--- src/rtl/mem_arbiter_if.sv ---
`default_nettype none
// ============================================================================
// Module      : mem_arbiter_if
// Description : Bus bundle between the I/D cache fill FSMs, the D-cache
//               write-through path, the shared memory port and the arbiter.
// Revision    : 1.0 - initial release
// ============================================================================
interface mem_arbiter_if;
  logic        i_req;
  logic [15:0] i_addr;
  logic        i_gnt;
  logic        i_data_valid;

  logic        d_req;
  logic [15:0] d_addr;
  logic        d_gnt;
  logic        d_data_valid;

  logic        d_wr_req;
  logic [15:0] d_wr_addr;
  logic [15:0] d_wr_data;
  logic        d_wr_ack;

  logic        mem_en;
  logic        mem_wr;
  logic [15:0] mem_addr;
  logic [15:0] mem_data_in;
  logic        mem_data_valid;

  // Arbiter side
  modport slave (
    input  i_req, i_addr, d_req, d_addr,
    input  d_wr_req, d_wr_addr, d_wr_data,
    input  mem_data_valid,
    output i_gnt, i_data_valid, d_gnt, d_data_valid, d_wr_ack,
    output mem_en, mem_wr, mem_addr, mem_data_in
  );

  // Requester / memory side
  modport master (
    output i_req, i_addr, d_req, d_addr,
    output d_wr_req, d_wr_addr, d_wr_data,
    output mem_data_valid,
    input  i_gnt, i_data_valid, d_gnt, d_data_valid, d_wr_ack,
    input  mem_en, mem_wr, mem_addr, mem_data_in
  );
endinterface
`default_nettype wire

--- src/rtl/mem_arbiter.sv ---
`default_nettype none
// ============================================================================
// Module      : mem_arbiter
// Description : Shares one pipelined memory port between I-cache fills,
//               D-cache fills and D-cache write-through stores.
// Revision    : 1.0 - initial release
// ============================================================================
module mem_arbiter (
  input  wire logic    clk,
  input  wire logic    rst,
  mem_arbiter_if.slave bus
);

  typedef enum logic [1:0] {
    ST_IDLE  = 2'd0,
    ST_GNT_I = 2'd1,
    ST_GNT_D = 2'd2,
    ST_WRITE = 2'd3
  } state_e;

  localparam logic       LS_I    = 1'b0;
  localparam logic       LS_D    = 1'b1;
  localparam logic [2:0] OUT_MAX = 3'd7;

  state_e      state_q, state_d;
  logic [2:0]  outstanding_q, outstanding_d;
  logic        last_served_q, last_served_d;

  logic        w_i_gnt, w_d_gnt, w_i_dv, w_d_dv, w_ack;
  logic        w_mem_en, w_mem_wr;
  logic [15:0] w_mem_addr, w_mem_data;
  logic        w_data_ret;
  logic        w_rd_issue;

  // A return only counts when a read is actually in flight; strays are dropped.
  assign w_data_ret = bus.mem_data_valid && (outstanding_q != 3'd0);
  assign w_rd_issue = w_mem_en && !w_mem_wr;

  always_comb begin
    state_d       = state_q;
    last_served_d = last_served_q;
    w_i_gnt       = 1'b0;
    w_d_gnt       = 1'b0;
    w_i_dv        = 1'b0;
    w_d_dv        = 1'b0;
    w_ack         = 1'b0;
    w_mem_en      = 1'b0;
    w_mem_wr      = 1'b0;
    w_mem_addr    = 16'd0;
    w_mem_data    = 16'd0;

    case (state_q)
      ST_IDLE: begin
        if (bus.d_wr_req) begin
          state_d = ST_WRITE;
        end else if (bus.d_req && bus.i_req) begin
          state_d = (last_served_q == LS_I) ? ST_GNT_D : ST_GNT_I;
        end else if (bus.d_req) begin
          state_d = ST_GNT_D;
        end else if (bus.i_req) begin
          state_d = ST_GNT_I;
        end
      end

      ST_WRITE: begin
        w_mem_en   = 1'b1;
        w_mem_wr   = 1'b1;
        w_mem_addr = bus.d_wr_addr;
        w_mem_data = bus.d_wr_data;
        w_ack      = 1'b1;
        state_d    = ST_IDLE;
      end

      ST_GNT_I: begin
        w_i_gnt  = 1'b1;
        w_mem_en = bus.i_req && (outstanding_q != OUT_MAX);
        if (w_mem_en) begin
          w_mem_addr = bus.i_addr;
        end
        w_i_dv = w_data_ret;
        // Burst ends only once the requester is done and every read has returned.
        if (!bus.i_req && (outstanding_q == 3'd0)) begin
          state_d       = ST_IDLE;
          last_served_d = LS_I;
        end
      end

      ST_GNT_D: begin
        w_d_gnt  = 1'b1;
        w_mem_en = bus.d_req && (outstanding_q != OUT_MAX);
        if (w_mem_en) begin
          w_mem_addr = bus.d_addr;
        end
        w_d_dv = w_data_ret;
        if (!bus.d_req && (outstanding_q == 3'd0)) begin
          state_d       = ST_IDLE;
          last_served_d = LS_D;
        end
      end

      default: begin
        state_d = ST_IDLE;
      end
    endcase
  end

  always_comb begin
    outstanding_d = outstanding_q;
    if (w_rd_issue && !w_data_ret) begin
      outstanding_d = outstanding_q + 3'd1;
    end else if (!w_rd_issue && w_data_ret) begin
      outstanding_d = outstanding_q - 3'd1;
    end
  end

  always_ff @(posedge clk or posedge rst) begin
    if (rst) begin
      state_q       <= ST_IDLE;
      outstanding_q <= 3'd0;
      last_served_q <= LS_I;
    end else begin
      state_q       <= state_d;
      outstanding_q <= outstanding_d;
      last_served_q <= last_served_d;
    end
  end

  assign bus.i_gnt        = w_i_gnt;
  assign bus.d_gnt        = w_d_gnt;
  assign bus.i_data_valid = w_i_dv;
  assign bus.d_data_valid = w_d_dv;
  assign bus.d_wr_ack     = w_ack;
  assign bus.mem_en       = w_mem_en;
  assign bus.mem_wr       = w_mem_wr;
  assign bus.mem_addr     = w_mem_addr;
  assign bus.mem_data_in  = w_mem_data;

endmodule
`default_nettype wire

--- src/flat_wrapper.sv ---
// flat-port wrapper written by rule: the top's interface ports become plain ports
module mem_arbiter_flat 
  (clk, rst, bus_i_req, bus_i_addr, bus_d_req, bus_d_addr, bus_d_wr_req, bus_d_wr_addr, bus_d_wr_data, bus_mem_data_valid, bus_i_gnt, bus_i_data_valid, bus_d_gnt, bus_d_data_valid, bus_d_wr_ack, bus_mem_en, bus_mem_wr, bus_mem_addr, bus_mem_data_in);
  mem_arbiter_if bus_i ();
  input  wire logic clk;
  input  wire logic rst;
  input wire logic [$bits(bus_i.i_req)-1:0] bus_i_req;
  input wire logic [$bits(bus_i.i_addr)-1:0] bus_i_addr;
  input wire logic [$bits(bus_i.d_req)-1:0] bus_d_req;
  input wire logic [$bits(bus_i.d_addr)-1:0] bus_d_addr;
  input wire logic [$bits(bus_i.d_wr_req)-1:0] bus_d_wr_req;
  input wire logic [$bits(bus_i.d_wr_addr)-1:0] bus_d_wr_addr;
  input wire logic [$bits(bus_i.d_wr_data)-1:0] bus_d_wr_data;
  input wire logic [$bits(bus_i.mem_data_valid)-1:0] bus_mem_data_valid;
  output wire logic [$bits(bus_i.i_gnt)-1:0] bus_i_gnt;
  output wire logic [$bits(bus_i.i_data_valid)-1:0] bus_i_data_valid;
  output wire logic [$bits(bus_i.d_gnt)-1:0] bus_d_gnt;
  output wire logic [$bits(bus_i.d_data_valid)-1:0] bus_d_data_valid;
  output wire logic [$bits(bus_i.d_wr_ack)-1:0] bus_d_wr_ack;
  output wire logic [$bits(bus_i.mem_en)-1:0] bus_mem_en;
  output wire logic [$bits(bus_i.mem_wr)-1:0] bus_mem_wr;
  output wire logic [$bits(bus_i.mem_addr)-1:0] bus_mem_addr;
  output wire logic [$bits(bus_i.mem_data_in)-1:0] bus_mem_data_in;
  assign bus_i.i_req = bus_i_req;
  assign bus_i.i_addr = bus_i_addr;
  assign bus_i.d_req = bus_d_req;
  assign bus_i.d_addr = bus_d_addr;
  assign bus_i.d_wr_req = bus_d_wr_req;
  assign bus_i.d_wr_addr = bus_d_wr_addr;
  assign bus_i.d_wr_data = bus_d_wr_data;
  assign bus_i.mem_data_valid = bus_mem_data_valid;
  assign bus_i_gnt = bus_i.i_gnt;
  assign bus_i_data_valid = bus_i.i_data_valid;
  assign bus_d_gnt = bus_i.d_gnt;
  assign bus_d_data_valid = bus_i.d_data_valid;
  assign bus_d_wr_ack = bus_i.d_wr_ack;
  assign bus_mem_en = bus_i.mem_en;
  assign bus_mem_wr = bus_i.mem_wr;
  assign bus_mem_addr = bus_i.mem_addr;
  assign bus_mem_data_in = bus_i.mem_data_in;
  mem_arbiter u_core (.clk(clk), .rst(rst), .bus(bus_i));
endmodule
--- config.mk ---
export PLATFORM = ihp-sg13g2
export DESIGN_NAME = mem_arbiter_flat
export DESIGN_NICKNAME = d
export VERILOG_FILES = /design/src/rtl/mem_arbiter_if.sv /design/src/rtl/mem_arbiter.sv /design/src/flat_wrapper.sv
export SDC_FILE = /design/constraint.sdc
export NUM_CORES = 1
export LEC_CHECK = 0
export BUFFER_PORTS_ARGS = -buffer_cell sg13g2_buf_2
export CAP_MARGIN = 20
export CORE_MARGIN = 20
export CORE_UTILIZATION = 32
export CTS_BUF_LIST = sg13g2_buf_8
export DETAILED_ROUTE_END_ITERATION = 12
export PLACE_DENSITY = 0.75
export SYNTH_ARGS = -nofsm -noshare
export SYNTH_HDL_FRONTEND = slang
export SYNTH_SLANG_ARGS = --single-unit
--- constraint.sdc ---
create_clock -name clk -period 0.8 [get_ports clk]
set_input_delay 0.08 -clock clk [delete_from_list [all_inputs] [get_ports clk]]
set_output_delay 0.08 -clock clk [all_outputs]
set_load 0.02 [all_outputs]
==> run_results.csv, run 1 <==
group,metric,value,unit
status,status,"finished with violations",
status,violations,"negative setup slack",
final_layout,multiInputGateArea,0.00108,mm2
setup_path,rr_worst_depth,7,
synthesis,synth_nets,191,
global_routing,grt_pass1_vias,1414,
route,ant_nets,0,
synthesis,synth_top_area_share,0.215,
floorplanning,core-area,0.00392,mm2
setup_path,cp_top_family,"simple AND/OR/NAND/NOR gates",
floorplanning,taps,0,
pwr,power.leakage,87.7,nW
sta,setup_viol,44,
route,num_vias,1606,
place,portBuffers,108,
route,wl_per_cell,33.9,um
sta,grt_setup_unrepaired,"true",
pwr,irDropWorstVdd,14.0,mV
route,wirelength,9190,um
setup_path,worstSetupEndpointType,"output pin",
final_layout,final_common_cell,"buf_2",
floorplanning,die-width,105,um
clocking,cts_hold_buffers,0,
global_routing,antenna_found_initial,0,
route,dr.pass1.iters,4,
floorplanning,io_pins,109,
sta,drv_fanout,0,
final_layout,final_nets,343,
setup_path,path_cells,"nand3b_1 -> nor2b_2 -> buf_1 -> buf_2 -> a22oi_1 -> nand2_2 -> buf_8",
worst_hold_path,hold_depth,3,
sta,tns,-10.42,ns
floorplanning,die_y,105,um
place,dpl_cell_area,0.00252,mm2
clocking,cts_buffer_depth,2,
setup_path,arrival,1.10,ns
synthesis,synthTopCellsByArea,"dfrbpq_1, nand2_1, a22oi_1",
job,maxCapViolCount,0,
synthesis,avgSynthCellArea,11.3,um2
synthesis,ys_warn_count,1,
synthesis,ys_seq_area_frac,0.215,
clocking,cts.sinks,6,
worst_hold_path,hp-class,"input pin to flip-flop",
floorplanning,rows,16,
sta,fin_crit,1.18,ns
global_routing,overflow,0,
setup_path,cp_num_cells,7,
setup_path,cpPeakStageDelay,0.20,ns
sta,max_freq,851,MHz
setup_path,path_max_fanout,4,
place,dpl_worst_slack,-0.102,ns
sta,hold_violations,0,
sta,fin_hold_ws,0.237,ns
setup_path,critPathLaunchType,"flip-flop",
global_routing,grt_first_pass_wirelength,11100,um
clocking,cts_buffers,3,
final_layout,area_growth,149,%
final_layout,final_cell_mix,"buf_2, buf_8, buf_1, nand2_1, nand2_2",
clocking,clk_latency,0.12,ns
sta,worst_pin_slew,0.203,ns
final_layout,n_fill_cell,117,
place,gp_congestion,0.673,
sta,setup_ws,-0.375,ns
final_layout,diodes,0,
synthesis,ys_ff_latch,6,
final_layout,fin_area,0.00341,mm2
sta,relSlewSlack,0.919,
clocking,cts_tree,"built",
route,drc,0,
clocking,path_clk_slew,0.02,ns
clocking,cts_root_buffer,"buf_8",
clocking,htreeDepth,1,
floorplanning,fp.dieArea,0.0111,mm2
final_layout,drive_gt1_frac,0.649,
sta,fin_crit_sh,1.47,
floorplanning,start_util,0.350,
route,viasPerCell,5.93,
global_routing,grt_max_degree,9,
sta,skew,0.00157,ns
setup_path,cpMaxStageDelayCell,"dfrbpq_2",
route,drtIter0Drc,150,
synthesis,yosys.area.top_type,"dfrbpq_1",
setup_path,cp_data_required_time,0.72,ns
global_routing,track_usage,0.0975,
place,dp_hpwl,5770,um
final_layout,seqCellArea,303,um2
sta,slew_violations,0,
synthesis,syn_area,0.00137,mm2
setup_path,crit_buf_inv,3,
synthesis,yosysUniqueCellTypes,21,
synthesis,syn_inst,121,
pwr,power.density,1440,mW/mm2
setup_path,criticalPathCategory,"flip-flop to output pin",
-- worst min-delay path, cell delays in order --
cell,delay (ns)
buf_2,0.07
nor2_1,0.07
a221oi_1,0.10
-- final timing paths --
check | start | slack, ns | to
max in group asynchronous | rst | 0.45 | u_core.outstanding_q[0]$_DFFE_PP0P_
worst max-delay path | u_core.state_q[1]$_DFFE_PP0P_ | -0.38 | bus_mem_addr[0]
worst min register to register | u_core.last_served_q$_DFFE_PP0P_ | 0.34 | u_core.last_served_q$_DFFE_PP0P_
worst min-delay path | bus_d_wr_req | 0.24 | u_core.state_q[1]$_DFFE_PP0P_
worst max register to register | u_core.state_q[0]$_DFFE_PP0P_ | -0.26 | u_core.outstanding_q[0]$_DFFE_PP0P_
min in group asynchronous | rst | 0.32 | u_core.state_q[1]$_DFFE_PP0P_
-- routing by layer --
layer   routed length, um  GRT usage  share of wire  vias up
Metal1                  -          -              -      717
Metal4                825    0.00403          0.090        6
Metal2               4400      0.243           0.48      751
Metal3               3930      0.155           0.43      132
Metal5                 29          0         0.0032        -
-- kinds of logic (layout without fill, tap and decap cells) --
kind of cell	Yosys count	count (layout)	synth area share
DFF	6	6	0.215
muxes	1	1	0.0278
xor gates and xnor gates	1	1	0.0106
buffers and inverters	12	162	0.0928
and+or+nand+nor	76	76	0.461
AOI/OAI and AO/OA	25	25	0.193
-- repair_timing --
item                                    in CTS  in global routing
cloned                                       0                  0
endpoints found under the setup margin      42                 43
resized for setup                           46                 41
pin swaps                                   28                 20
setup buffers                               11                 15
-- layout make-up --
type	count	area share
multi-input combinational	103	0.316
sequential	6	0.0888
inverter	5	0.0133
timing repair buffer	154	0.561
clock buffer	3	0.0207
-- synthesized netlist by cell type --
cell type / instances
nand3b_1: 3
inv_1: 5
and2_1: 18
buf_1: 4
nor2_2: 1
o21ai_1: 3
nor2b_2: 2
buf_8: 3
nor2_1: 7
a22oi_1: 16
xnor2_1: 1
dfrbpq_1: 6
nand2_1: 36
nor2b_1: 1
mux4_1: 1
nand3_1: 2
nand2b_1: 3
nor3_1: 3
a21oi_1: 4
a21o_1: 1
a221oi_1: 1
-- sequential cells by signal (all words and copies together) (netlist names) --
name / count
u_core.outstanding_q: 3
u_core.state_q: 2
u_core.last_served_q: 1
-- power by group --
part	internal, mW	switching (mW)
clock network	0.275	0.108
registers	0.622	0.0840
logic	2.07	1.77
total	2.97	1.96
-- per-stage QoR --
stage	cells	power, mW	util
6_report	271	4.93	0.870
5_1_grt	271	5.11	0.870
4_1_cts	261	4.18	0.792
3_5_place_dp	249	2.92	0.644
3_3_place_gp	249	2.87	0.644
2_1_floorplan	121	2.06	-
No activity file was read; power rests on OpenSTA's default activity.
==> inputs of run 2 (changes only) <==
Settings changed: ABC_AREA set to 1, CAP_MARGIN 20 to not set, CORE_UTILIZATION 32 to 34, MAX_ROUTING_LAYER set to Metal4, PLACE_DENSITY 0.75 to 0.76.
==> run_results.csv, run 2 <==
group,metric,value,unit
sta,setup_viol,42,
final_layout,final_common_cell,"buf_2",
clocking,cts.sinks,6,
pwr,switchingPower,1.64,mW
global_routing,track_usage,0.102,
global_routing,grt_pass1_vias,1353,
route,viasPerCell,4.83,
sta,max_freq,940,MHz
synthesis,ys_warn_count,1,
synthesis,syn_inst,153,
floorplanning,core-area,0.00429,mm2
synthesis,yosysUniqueCellTypes,19,
setup_path,criticalPathCategory,"flip-flop to flip-flop",
sta,worst_pin_slew,0.186,ns
final_layout,final_nets,380,
setup_path,arrival,1.07,ns
global_routing,grt_first_pass_wirelength,9000,um
pwr,pwr-share-clk,0.094,
floorplanning,start_util,0.358,
route,wl_per_cell,23.5,um
final_layout,drive_gt1_frac,0.599,
floorplanning,rows,17,
global_routing,antenna_found_initial,0,
final_layout,fin_util,0.784,
sta,relSlewSlack,0.926,
pwr,power.internal,2.39,mW
final_layout,area_growth,119,%
floorplanning,io_pins,109,
synthesis,ys_seq_area_frac,0.192,
sta,drv_fanout,0,
route,drtIter0Drc,86,
clocking,cts_buffer_depth,2,
sta,slew_violations,0,
route,drc,0,
pwr,power.leakage,95.5,nW
synthesis,synth_top_area_share,0.289,
clocking,cts_tree,"built",
final_layout,regMostFlops,"u_core.outstanding_q",
job,maxCapViolCount,0,
place,dp_hpwl,5480,um
floorplanning,fp.dieArea,0.0115,mm2
clocking,clk_latency,0.12,ns
final_layout,largest_register_ffs,3,
status,status,"finished with violations",
synthesis,syn_area,0.00153,mm2
pwr,combPwrFrac,0.724,
floorplanning,die-width,107,um
synthesis,synthTopCellsByArea,"nand2_1, dfrbpq_1, nand3_1",
sta,setup_ws,-0.263,ns
clocking,cts_buffers,3,
global_routing,overflow,0,
clocking,cts_hold_buffers,0,
floorplanning,taps,0,
clocking,path_clk_slew,0.02,ns
setup_path,worstSetupEndpointType,"flip-flop",
synthesis,ys_ff_latch,6,
place,portBuffers,108,
pwr,irDropWorstVdd,24.8,mV
clocking,htreeDepth,1,
synthesis,synth_nets,223,
sta,fin_crit,1.06,ns
setup_path,critPathLaunchType,"flip-flop",
route,ant_nets,0,
synthesis,yosys.area.top_type,"nand2_1",
pwr,power.density,1200,mW/mm2
place,dpl_worst_slack,-0.0984,ns
setup_path,reg2reg_slack,-0.26,ns
place,dp_cells,286,
route,wirelength,7270,um
sta,skew,0.000403,ns
synthesis,synth_flop_cell,"dfrbpq_1",
global_routing,grt_max_degree,9,
final_layout,final_cell_count_no_fill,309,
synthesis,synth.most_common_cell,"nand2_1",
status,violations,"negative setup slack",
pwr,finalPower,4.04,mW
pwr,switching_share,0.407,
sta,grt_setup_unrepaired,"true",
sta,hold_violations,0,
synthesis,ys_top_cells_by_count,"nand2_1, nand3_1, nor2b_1",
setup_path,cp_data_required_time,0.80,ns
pwr,seq_power_share,0.182,
route,dr.pass1.iters,4,
synthesis,avgSynthCellArea,10.0,um2
floorplanning,die_y,107,um
sta,fin_crit_sh,1.33,
final_layout,final_cell_mix,"buf_2, nand2_1, buf_1, buf_8, nand3_1",
sta,fin_hold_ws,0.290,ns
worst_hold_path,hp-class,"input pin to flip-flop",
clocking,cts_root_buffer,"buf_8",
final_layout,diodes,0,
place,gp_congestion,0.588,
route,num_vias,1492,
final_layout,top_regs,"u_core.outstanding_q x3, u_core.state_q x2, u_core.last_served_q x1",
setup_path,path_max_fanout,3,
## run 2: area by class of cell
| type | instances | area (um2) |
|---|---|---|
| timing repair buffer | 157 | 1680 |
| multi-input combinational | 126 | 1180 |
| fill | 206 | 927 |
| sequential | 6 | 303 |
| inverter | 16 | 116 |
| clock buffer | 3 | 70.8 |
| clock inverter | 1 | 5.44 |
## run 2: worst paths after layout
kind | startpoint | end | cells past startpoint
max | u_core.outstanding_q[1]$_DFFE_PP0P_ | u_core.outstanding_q[1]$_DFFE_PP0P_ | 7
min | bus_d_wr_req | u_core.state_q[0]$_DFFE_PP0P_ | 5
max reg2reg | u_core.outstanding_q[1]$_DFFE_PP0P_ | u_core.outstanding_q[1]$_DFFE_PP0P_ | 7
min reg2reg | u_core.last_served_q$_DFFE_PP0P_ | u_core.last_served_q$_DFFE_PP0P_ | 2
max in group asynchronous | rst | u_core.state_q[0]$_DFFE_PP0P_ | 2
min in group asynchronous | rst | u_core.outstanding_q[1]$_DFFE_PP0P_ | 2
## run 2: stage by stage
| stage | TNS (ns) | area [um2] |
|---|---|---|
| floorplan | -0.469 | 1540 |
| finish | -6.55 | 3360 |
| global route | -9.09 | 3360 |
| CTS | -5.33 | 3030 |
| detailed placement | -1.79 | 2770 |
| global placement | -1.21 | 2770 |
## run 2: kinds of logic (layout without fill, tap and decap cells)
logic type             after synthesis  count (layout)  share of synthesized area
XOR/XNOR                             3               3                     0.0284
buffers and inverters               21             177                      0.110
AND/OR/NAND/NOR                    118             118                      0.640
AO/OA/AOI/OAI                        5               5                     0.0296
flip-flops                           6               6                      0.192
## run 2: power by group through the flow
stage / clock [mW] / combinational, mW / sequential, mW
after floorplan: 0 / 1.20 / 0.714
after global placement: 0 / 2.15 / 0.708
after detailed placement: 0 / 2.17 / 0.710
after CTS: 0.379 / 2.38 / 0.719
after global routing: 0.392 / 3.14 / 0.742
final: 0.380 / 2.92 / 0.733
## run 2: worst max-delay path, cell delays in order (launching register included)
cell      delay [ns]
dfrbpq_2        0.20
nand3_1         0.15
nand2_2         0.10
buf_2           0.11
nand3_1         0.15
buf_1           0.12
nand3_1         0.06
nand2_1         0.05
## run 2: what timing repair did
action | in CTS | in global routing
cloned | 0 | 0
setup endpoints to repair | 43 | 45
resized for setup | 22 | 43
endpoints found under the hold margin | 0 | 0
pin swaps | 10 | 10
setup buffers | 16 | 9
## run 2: metal layers
metal,global-route usage,vias up,wire (um)
Metal1,-,791,-
Metal4,0,0,351
Metal5,-,-,0
Metal3,0.111,49,2980
Metal2,0.192,652,3940
==> inputs of run 3 (changes only) <==
Settings changed: CELL_PAD_IN_SITES_DETAIL_PLACEMENT set to 0, CELL_PAD_IN_SITES_GLOBAL_PLACEMENT set to 2, CORE_ASPECT_RATIO set to 1.2, CORE_UTILIZATION 34 to 15, PLACE_DENSITY 0.76 to 0.75.
==> run_results.csv, run 3 (same netlist as run 2, synthesis figures left out) <==
group,metric,value,unit
floorplanning,rows,28,
setup_path,cp_top_family,"simple AND/OR/NAND/NOR gates",
clocking,cts_tree,"built",
sta,grt_setup_unrepaired,"true",
final_layout,final_cell_count_no_fill,317,
route,ant_nets,0,
sta,drv_fanout,0,
sta,setup_viol,43,
route,num_vias,1463,
place,dpl_worst_slack,-0.293,ns
setup_path,reg2reg_slack,-0.24,ns
worst_hold_path,worstHoldStart,"bus_d_wr_req",
route,wl_metal2,4030,um
worst_hold_path,hold_path_end,"u_core.state_q[0]$_DFFE_PP0P_",
clocking,cts_buffer_depth,2,
clocking,cts_buffers,3,
route,drc,0,
setup_path,crit_buf_inv,3,
setup_path,rr_worst_depth,9,
final_layout,area_growth,135,%
place,dp_hpwl,6110,um
pwr,pwr-share-clk,0.086,
final_layout,final_nets,389,
pwr,switching_share,0.391,
floorplanning,io_pins,109,
global_routing,overflow,0,
sta,max_freq,959,MHz
place,portBuffers,108,
pwr,irDropWorstVdd,15.8,mV
route,highest_layer,"Metal4",
final_layout,top_regs,"u_core.outstanding_q x3, u_core.state_q x2, u_core.last_served_q x1",
setup_path,arrival,1.04,ns
final_layout,final_cell_mix,"buf_2, nand2_1, nand2_2, buf_1, buf_8",
sta,setup_ws,-0.243,ns
route,drtIter0Drc,54,
floorplanning,start_util,0.158,
setup_path,cp_data_required_time,0.80,ns
floorplanning,fp.dieArea,0.0199,mm2
sta,worst_pin_slew,0.177,ns
setup_path,rr_endpoint,"u_core.outstanding_q[2]$_DFFE_PP0P_",
floorplanning,die-width,132,um
clocking,path_clk_slew,0.02,ns
pwr,switchingPower,1.67,mW
global_routing,grt_max_degree,9,
job,maxCapViolCount,0,
final_layout,regMostFlops,"u_core.outstanding_q",
status,status,"finished with violations",
pwr,finalPower,4.27,mW
route,wl_per_cell,23.2,um
setup_path,cpMaxStageDelayCell,"dfrbpq_2",
floorplanning,core-area,0.00970,mm2
pwr,power.internal,2.60,mW
pwr,combPwrFrac,0.746,
worst_hold_path,hold_depth,5,
place,dp_cells,292,
setup_path,path_cells,"buf_2 -> buf_8 -> nor2_2 -> buf_2 -> a21oi_2 -> nand3_1 -> nand2_1 -> nand2_2 -> xnor2_1",
route,wirelength,7360,um
route,viasPerCell,4.62,
sta,hold_violations,0,
clocking,clk_latency,0.12,ns
final_layout,diodes,0,
setup_path,cpPeakStageDelay,0.18,ns
pwr,power.density,1180,mW/mm2
pwr,power.leakage,415,nW
floorplanning,die_y,151,um
global_routing,track_usage,0.0630,
sta,skew,0.000231,ns
final_layout,drive_gt1_frac,0.634,
global_routing,grt_first_pass_wirelength,9690,um
pwr,seq_power_share,0.168,
route,route.metal3.wl,3300,um
final_layout,n_fill_cell,663,
clocking,cts.sinks,6,
global_routing,antenna_found_initial,0,
sta,fin_crit_sh,1.30,
route,dr.pass1.iters,4,
sta,relSlewSlack,0.929,
clocking,htreeDepth,1,
clocking,cts_root_buffer,"buf_8",
floorplanning,taps,0,
status,violations,"negative setup slack",
setup_path,cp_common_cell,"buf_2",
final_layout,largest_register_ffs,3,
worst_hold_path,hp-class,"input pin to flip-flop",
place,gp_congestion,0.777,
setup_path,worstSetupEndpointType,"flip-flop",
route,route.metal4.wl,24,um
setup_path,criticalPathCategory,"flip-flop to flip-flop",
setup_path,critPathLaunchType,"flip-flop",
setup_path,timing.rr.start,"u_core.outstanding_q[0]$_DFFE_PP0P_",
sta,fin_crit,1.04,ns
setup_path,path_max_fanout,3,
final_layout,final_common_cell,"buf_2",
global_routing,grt_pass1_vias,1439,
sta,slew_violations,0,
## run 3: tightest hold or removal path, stage by stage
cell and delay, ns:
buf_2 0.06, inv_1 0.04, a21oi_1 0.07, nand2_1 0.03, o21ai_1 0.04
## run 3: metal layers
| metal | up-vias | track usage |
|---|---|---|
| Metal5 | - | - |
| Metal4 | 0 | 0 |
| Metal3 | 10 | 0.0761 |
| Metal2 | 645 | 0.108 |
| Metal1 | 808 | - |
## run 3: per-stage QoR
| stage | utilization | area [um2] | setup TNS [ns] | hold slack [ns] |
|---|---|---|---|---|
| finish | 0.372 | 3610 | -8.13 | 0.241 |
| global route | 0.372 | 3610 | -10.41 | 0.263 |
| CTS | 0.339 | 3290 | -6.58 | 0.247 |
| detailed placement | 0.287 | 2780 | -4.10 | 0.297 |
| global placement | 0.285 | 2770 | -2.30 | 0.294 |
| floorplan | - | 1540 | -0.469 | 0.257 |
## run 3: worst max-delay path by stage
stage | cells past startpoint | slack (ns) | start | to
2_1_floorplan | 9 | -0.05 | u_core.state_q[1]$_DFFE_PP0P_ | u_core.outstanding_q[1]$_DFFE_PP0P_
3_3_place_gp | 6 | -0.13 | u_core.outstanding_q[2]$_DFFE_PP0P_ | u_core.outstanding_q[0]$_DFFE_PP0P_
3_5_place_dp | 10 | -0.29 | u_core.state_q[0]$_DFFE_PP0P_ | bus_mem_addr[9]
4_1_cts | 8 | -0.21 | u_core.outstanding_q[2]$_DFFE_PP0P_ | bus_mem_addr[10]
5_1_grt | 8 | -0.30 | u_core.outstanding_q[0]$_DFFE_PP0P_ | u_core.outstanding_q[2]$_DFFE_PP0P_
6_report | 9 | -0.24 | u_core.outstanding_q[0]$_DFFE_PP0P_ | u_core.outstanding_q[2]$_DFFE_PP0P_
## run 3: cell type report
class / count / area [um2] / share of cell area
Clock buffer: 3 / 70.8 / 0.0196
Sequential cell: 6 / 303 / 0.0840
Timing Repair Buffer: 166 / 1900 / 0.526
Multi-Input combinational cell: 126 / 1220 / 0.337
Inverter: 16 / 118 / 0.0327
## run 3: power by group through the flow
stage	sequential, mW	combinational [mW]	clock, mW
global route	0.731	3.40	0.383
CTS	0.705	2.80	0.364
finish	0.720	3.19	0.366
floorplan	0.714	1.20	0
detailed placement	0.713	2.20	0
global placement	0.712	2.21	0
## run 3: timing repair
action,in CTS,in global routing
hold endpoints to repair,0,0
setup buffers,17,10
setup endpoints to repair,44,44
gates resized for setup,45,46
pin swaps,10,20
hold buffers,0,0
